--- src/rtl/lcd_frame_capture.sv ---
// Captures 2-bit LCD pixels into packed bytes and streams them through a small
// write queue into a line-addressed framebuffer, with frame and error signalling.
module lcd_frame_capture #(
  parameter int unsigned FIFO_DEPTH = 4,
  parameter int unsigned LINE_BYTES = 40
) (
  input  logic        clock,
  input  logic        reset,
  input  logic [1:0]  pixel_data,
  input  logic        pixel_latch,
  input  logic        hsync,
  input  logic        vsync,
  input  logic [7:0]  line_count,
  output logic [12:0] fb_addr,
  output logic [7:0]  fb_data,
  output logic        fb_we,
  input  logic        fb_ready,
  output logic        frame_done,
  output logic        overflow,
  output logic        short_line
);

  localparam int unsigned PtrW = $clog2(FIFO_DEPTH);
  localparam logic [PtrW:0] DepthCnt = (PtrW + 1)'(FIFO_DEPTH);

  typedef enum logic [1:0] {StSync, StActive, StFlush} state_e;

  state_e          state_q;
  logic            hsync_q, vsync_q;
  logic [7:0]      x_q, pack_q;
  logic [PtrW-1:0] rd_ptr_q, wr_ptr_q;
  logic [PtrW:0]   count_q, count_d;
  logic [20:0]     mem_q [FIFO_DEPTH];
  logic            frame_done_q, overflow_q, short_line_q;

  logic            hsync_rise, vsync_rise, vsync_fall;
  logic            capture, push, pop, full, accept;
  logic [7:0]      x_next, push_byte;
  logic [12:0]     push_addr;

  always_comb begin
    hsync_rise = hsync & ~hsync_q;
    vsync_rise = vsync & ~vsync_q;
    vsync_fall = ~vsync & vsync_q;
    capture    = (state_q == StActive) && pixel_latch && (x_q < 8'd160) && (line_count < 8'd144);
    push       = capture && (x_q[1:0] == 2'd3);
    pop        = (count_q != '0) && fb_ready;
    full       = (count_q == DepthCnt);
    // A full queue still takes a push when the head leaves in the same cycle.
    accept     = push && (!full || pop);
    x_next     = x_q + {7'd0, capture};
    push_byte  = {pack_q[5:0], pixel_data};
    push_addr  = 13'(line_count) * 13'(LINE_BYTES) + {7'd0, x_q[7:2]};
    count_d    = count_q + {{PtrW{1'b0}}, accept} - {{PtrW{1'b0}}, pop};
  end

  always_ff @(posedge clock) begin
    if (reset) begin
      state_q      <= StSync;
      hsync_q      <= 1'b0;
      vsync_q      <= 1'b0;
      x_q          <= '0;
      pack_q       <= '0;
      rd_ptr_q     <= '0;
      wr_ptr_q     <= '0;
      count_q      <= '0;
      frame_done_q <= 1'b0;
      overflow_q   <= 1'b0;
      short_line_q <= 1'b0;
    end else begin
      hsync_q      <= hsync;
      vsync_q      <= vsync;
      frame_done_q <= 1'b0;
      count_q      <= count_d;
      if (pop)    rd_ptr_q <= rd_ptr_q + PtrW'(1);
      if (accept) wr_ptr_q <= wr_ptr_q + PtrW'(1);
      if (push && full && !pop) overflow_q <= 1'b1;
      if (capture) begin
        pack_q <= push_byte;
        x_q    <= x_next;
      end
      // The pixel arriving with the sync edge still counts toward the old group.
      if ((hsync_rise || vsync_rise) && (x_next[1:0] != 2'd0)) short_line_q <= 1'b1;
      if (hsync_rise) x_q <= '0;
      unique case (state_q)
        StSync: begin
          if (vsync_fall) begin
            state_q <= StActive;
            x_q     <= '0;
          end
        end
        StActive: begin
          if (vsync_rise) state_q <= StFlush;
        end
        StFlush: begin
          // No pushes happen here, so an empty next count means the last write is out.
          if (count_d == '0) begin
            frame_done_q <= 1'b1;
            state_q      <= StSync;
          end
        end
        default: state_q <= StSync;
      endcase
    end
  end

  always_ff @(posedge clock) begin
    if (accept) mem_q[wr_ptr_q] <= {push_addr, push_byte};
  end

  always_comb begin
    fb_we   = pop;
    fb_addr = (count_q != '0) ? mem_q[rd_ptr_q][20:8] : '0;
    fb_data = (count_q != '0) ? mem_q[rd_ptr_q][7:0] : '0;
  end

  assign frame_done = frame_done_q;
  assign overflow   = overflow_q;
  assign short_line = short_line_q;

endmodule

--- config.mk ---
export PLATFORM = ihp-sg13g2
export DESIGN_NAME = lcd_frame_capture
export DESIGN_NICKNAME = d
export VERILOG_FILES = /design/src/rtl/lcd_frame_capture.sv
export SDC_FILE = /design/constraint.sdc
export NUM_CORES = 1
export LEC_CHECK = 0
export ABC_AREA = 1
export BUFFER_PORTS_ARGS = -buffer_cell sg13g2_buf_2
export CAP_MARGIN = 10
export CORE_AREA = 18 18 159 162
export DETAILED_ROUTE_END_ITERATION = 10
export DIE_AREA = 0 0 177 180
export GPL_ROUTABILITY_DRIVEN = 0
export PLACE_DENSITY = 0.8
export REMOVE_ABC_BUFFERS = 1
export SLEW_MARGIN = 5
export SYNTH_ARGS = -nofsm -noshare
export SYNTH_HDL_FRONTEND = slang
export SYNTH_SLANG_ARGS = --single-unit
export TNS_END_PERCENT = 20
--- constraint.sdc ---
create_clock -name clock -period 1.8 [get_ports clock]
set_input_delay 0.36 -clock clock [delete_from_list [all_inputs] [get_ports clock]]
set_output_delay 0.36 -clock clock [all_outputs]
set_load 0.05 [all_outputs]
==> run metrics <==
CP Capture Type=output port; DR vias=5,173; Routed Antenna Nets=0; final wirelength=roughly 20 mm; fin. max-slew vios=0; Seq/Total Area, Yosys=0.5230; Netlist Area Pre-Place=10,680 µm²; gr ovfl total=0; clock tree sinks=between 100 and 150; I/O pins=41; HP Class=input port to flip-flop; CTS tree=built; Global Route Usage Sum=0.08809; Most used DFF post-synth=dfrbpq_1; Post-Layout Cell Count=roughly 930; DP HPWL=roughly 15 mm; post-synthesis cell count=693; Placed Instances=roughly 860; largest net degree at the start of global routing=17; post-synth top area share=0.5230; num rows=37; worst hold path cell count=2; run status=finished with violations; worst skew pair latency=0.37 ns; DR vias/cell=roughly 5.6; Antenna diodes=0; combinational share of power=0.175; startpoint types=flip-flop; crit share post-route=0.9488; Final Setup Violations=0; MaxCap Viol Count=0; Multi-input gate area=between 4000 and 5000 µm²; area leader, netlist=dfrbpq_1; Post-synth top cells=dfrbpq_1, a21oi_1, o21ai_1; hold_buf cts=0; sequential share of power=0.400; switching power=0.002093 W; CP delay by family, top=buffers and inverters; area of the die=31,860 µm²; PD cells=631.7 nW/µm²; Max VDD drop=0.02616 V; drt pass-1 iters=4; Worst-path clk slew=~0.02 ns; WL per Instance=22.15 µm; Synth area leaders=dfrbpq_1, a21oi_1, o21ai_1; Tap Cells=0; Max Fanout on Critical Path=8; vias in the first global route=5,124; Core Area=19,670 µm²; max-fanout violation count=1; syn avg cell area=15.41 µm²; RSZ-0062 raised after global routing=true; post-CTS setup buffers=0; first-pass GRT wire length=32.85 mm; final hold violation count=0; Worst Tran Pin Value=0.3661 ns; Data required, critical path=1.44 ns; CTS Buf Count=49; Reg2Reg Depth=11; antenna violations before repair=0; Placement Cell Area=~12,000 µm²; initial core utilization=0.5428; layout cell share with drive strength beyond 1=0.1877; WP depth=7; Synth Register Bits=114; minimum clock period=~1.7 ns; Int Pwr=0.006611 W; post-synth cell types=27; Clock Path Buffers=3; Leak Pwr=476.0 nW; Critical Setup Path Class=flip-flop to output port; Layout area overhead=29.06%; die width=177 µm; failing checks=max-fanout violations; fmax=585.6 MHz; Die Ht=180 µm; Max Clock Skew=0.007275 ns; Storage cell area=around 5600 µm²; # DRC=0; Root Driver=buf_8; Fin Hold WS=0.1464 ns; violation count after the first detailed-routing iteration=~360; Final #Nets=931; Fillers=880; Max-slew headroom=0.8540; switch share=0.2404; Setup WS post-layout=approximately 0.09 ns; Worst Setup Slack post-DPL=-0.02686 ns; count leader, synth=dfrbpq_1; CP max stage delay=0.22 ns; Critical path buffers and inverters=4; number of I/O port buffers=40; CP arrival=between 1 and 1.5 ns; H-tree depth=5; worst path cell trace=inv_1, buf_2, buf_4, nand2b_1, nand3_1, a21oi_2, buf_8; clock share of power=0.424; Final Cell Area=around 14,000 µm²; slowest stage cell, crit path=dfrbpq_2; post-route setup TNS=0 ns; synth warn=1
path summary, 6_finish.rpt:
kind | startpoint | to | slack (ns)
worst max-delay path | flip-flop | fb_data[1] | 0.09
worst min-delay path | reset | overflow$_SDFFE_PP0P_ | 0.15
worst max register to register | state_q[1]$_SDFFE_PP0P_ | mem_q[0][0]$_DFFE_PP_ | 0.20
worst min register to register | pack_q[4]$_SDFFE_PP0P_ | mem_q[2][6]$_DFFE_PP_ | 0.29
cell families (layout without fill, tap and decap cells):
kind of cell    after synthesis  after routing  synth area share
xor+xnor                     25             25           0.03398
simple gates                256            256            0.1998
compound gates              180            180            0.1655
buf+inv                     117            238           0.07698
other cells                   1            114         0.0006797
flops                       114            114            0.5230
power groups by stage:
stage / registers [W] / clock network [W] / logic (W)
after detailed placement: 0.00350 / 0 / 0.00134
after CTS: 0.00348 / 0.00371 / 0.00139
after global routing: 0.00349 / 0.00385 / 0.00164
final: 0.00349 / 0.00369 / 0.00152
after global placement: 0.00350 / 0 / 0.00131
after floorplan: 0.00350 / 0 / 0.000892
stage by stage:
stage	power, W	utilization
global route	0.008986	0.7006
CTS	0.008579	0.6937
floorplan	0.004396	-
detailed placement	0.004838	0.6106
finish	0.008705	0.7006
global placement	0.004815	0.6106
what timing repair did:
action,in CTS,in global routing
setup endpoints to repair,20,20
resized for setup,13,25
pin swaps,0,0
cell type report:
| type | count | share of cell area |
|---|---|---|
| Clock inverter | 14 | 0.005530 |
| Timing Repair Buffer | 98 | 0.07702 |
| Inverter | 77 | 0.03120 |
| Clock buffer | 49 | 0.1092 |
| Sequential cell | 114 | 0.4055 |
| Multi-Input combinational cell | 461 | 0.3115 |
| Tie cell | 114 | 0.06004 |
layer usage:
| layer | vias up | routed length, µm | part of all wire | global-route usage |
|---|---|---|---|---|
| Metal1 | 2669 | - | - | - |
| Metal2 | 2341 | 11680 | 0.57 | 0.2392 |
| Metal5 | - | 2 | 0.000097 | 0 |
| Metal4 | 2 | 815 | 0.040 | 0 |
| Metal3 | 161 | 8043 | 0.39 | 0.1249 |
sequential cells by signal (all words and copies together), names as in the netlist, named ones only:
name	count
count_q	3
frame_done	1
hsync_q	1
mem_q	84
overflow	1
pack_q	6
rd_ptr_q	2
short_line	1
state_q	2
vsync_q	1
wr_ptr_q	2
x_q	8
layout by cell type, fill, tap and decap left out, types with 29 or more instances in the layout:
master	instances
o21ai_1	75
buf_2	45
inv_1	87
nand3_1	29
a21oi_1	76
nand2_1	73
buf_1	31
nand2b_1	42
nor2_1	68
dfrbpq_1	112
buf_8	45
tiehi	114
Note: power is estimated with default switching activity, not from simulation.
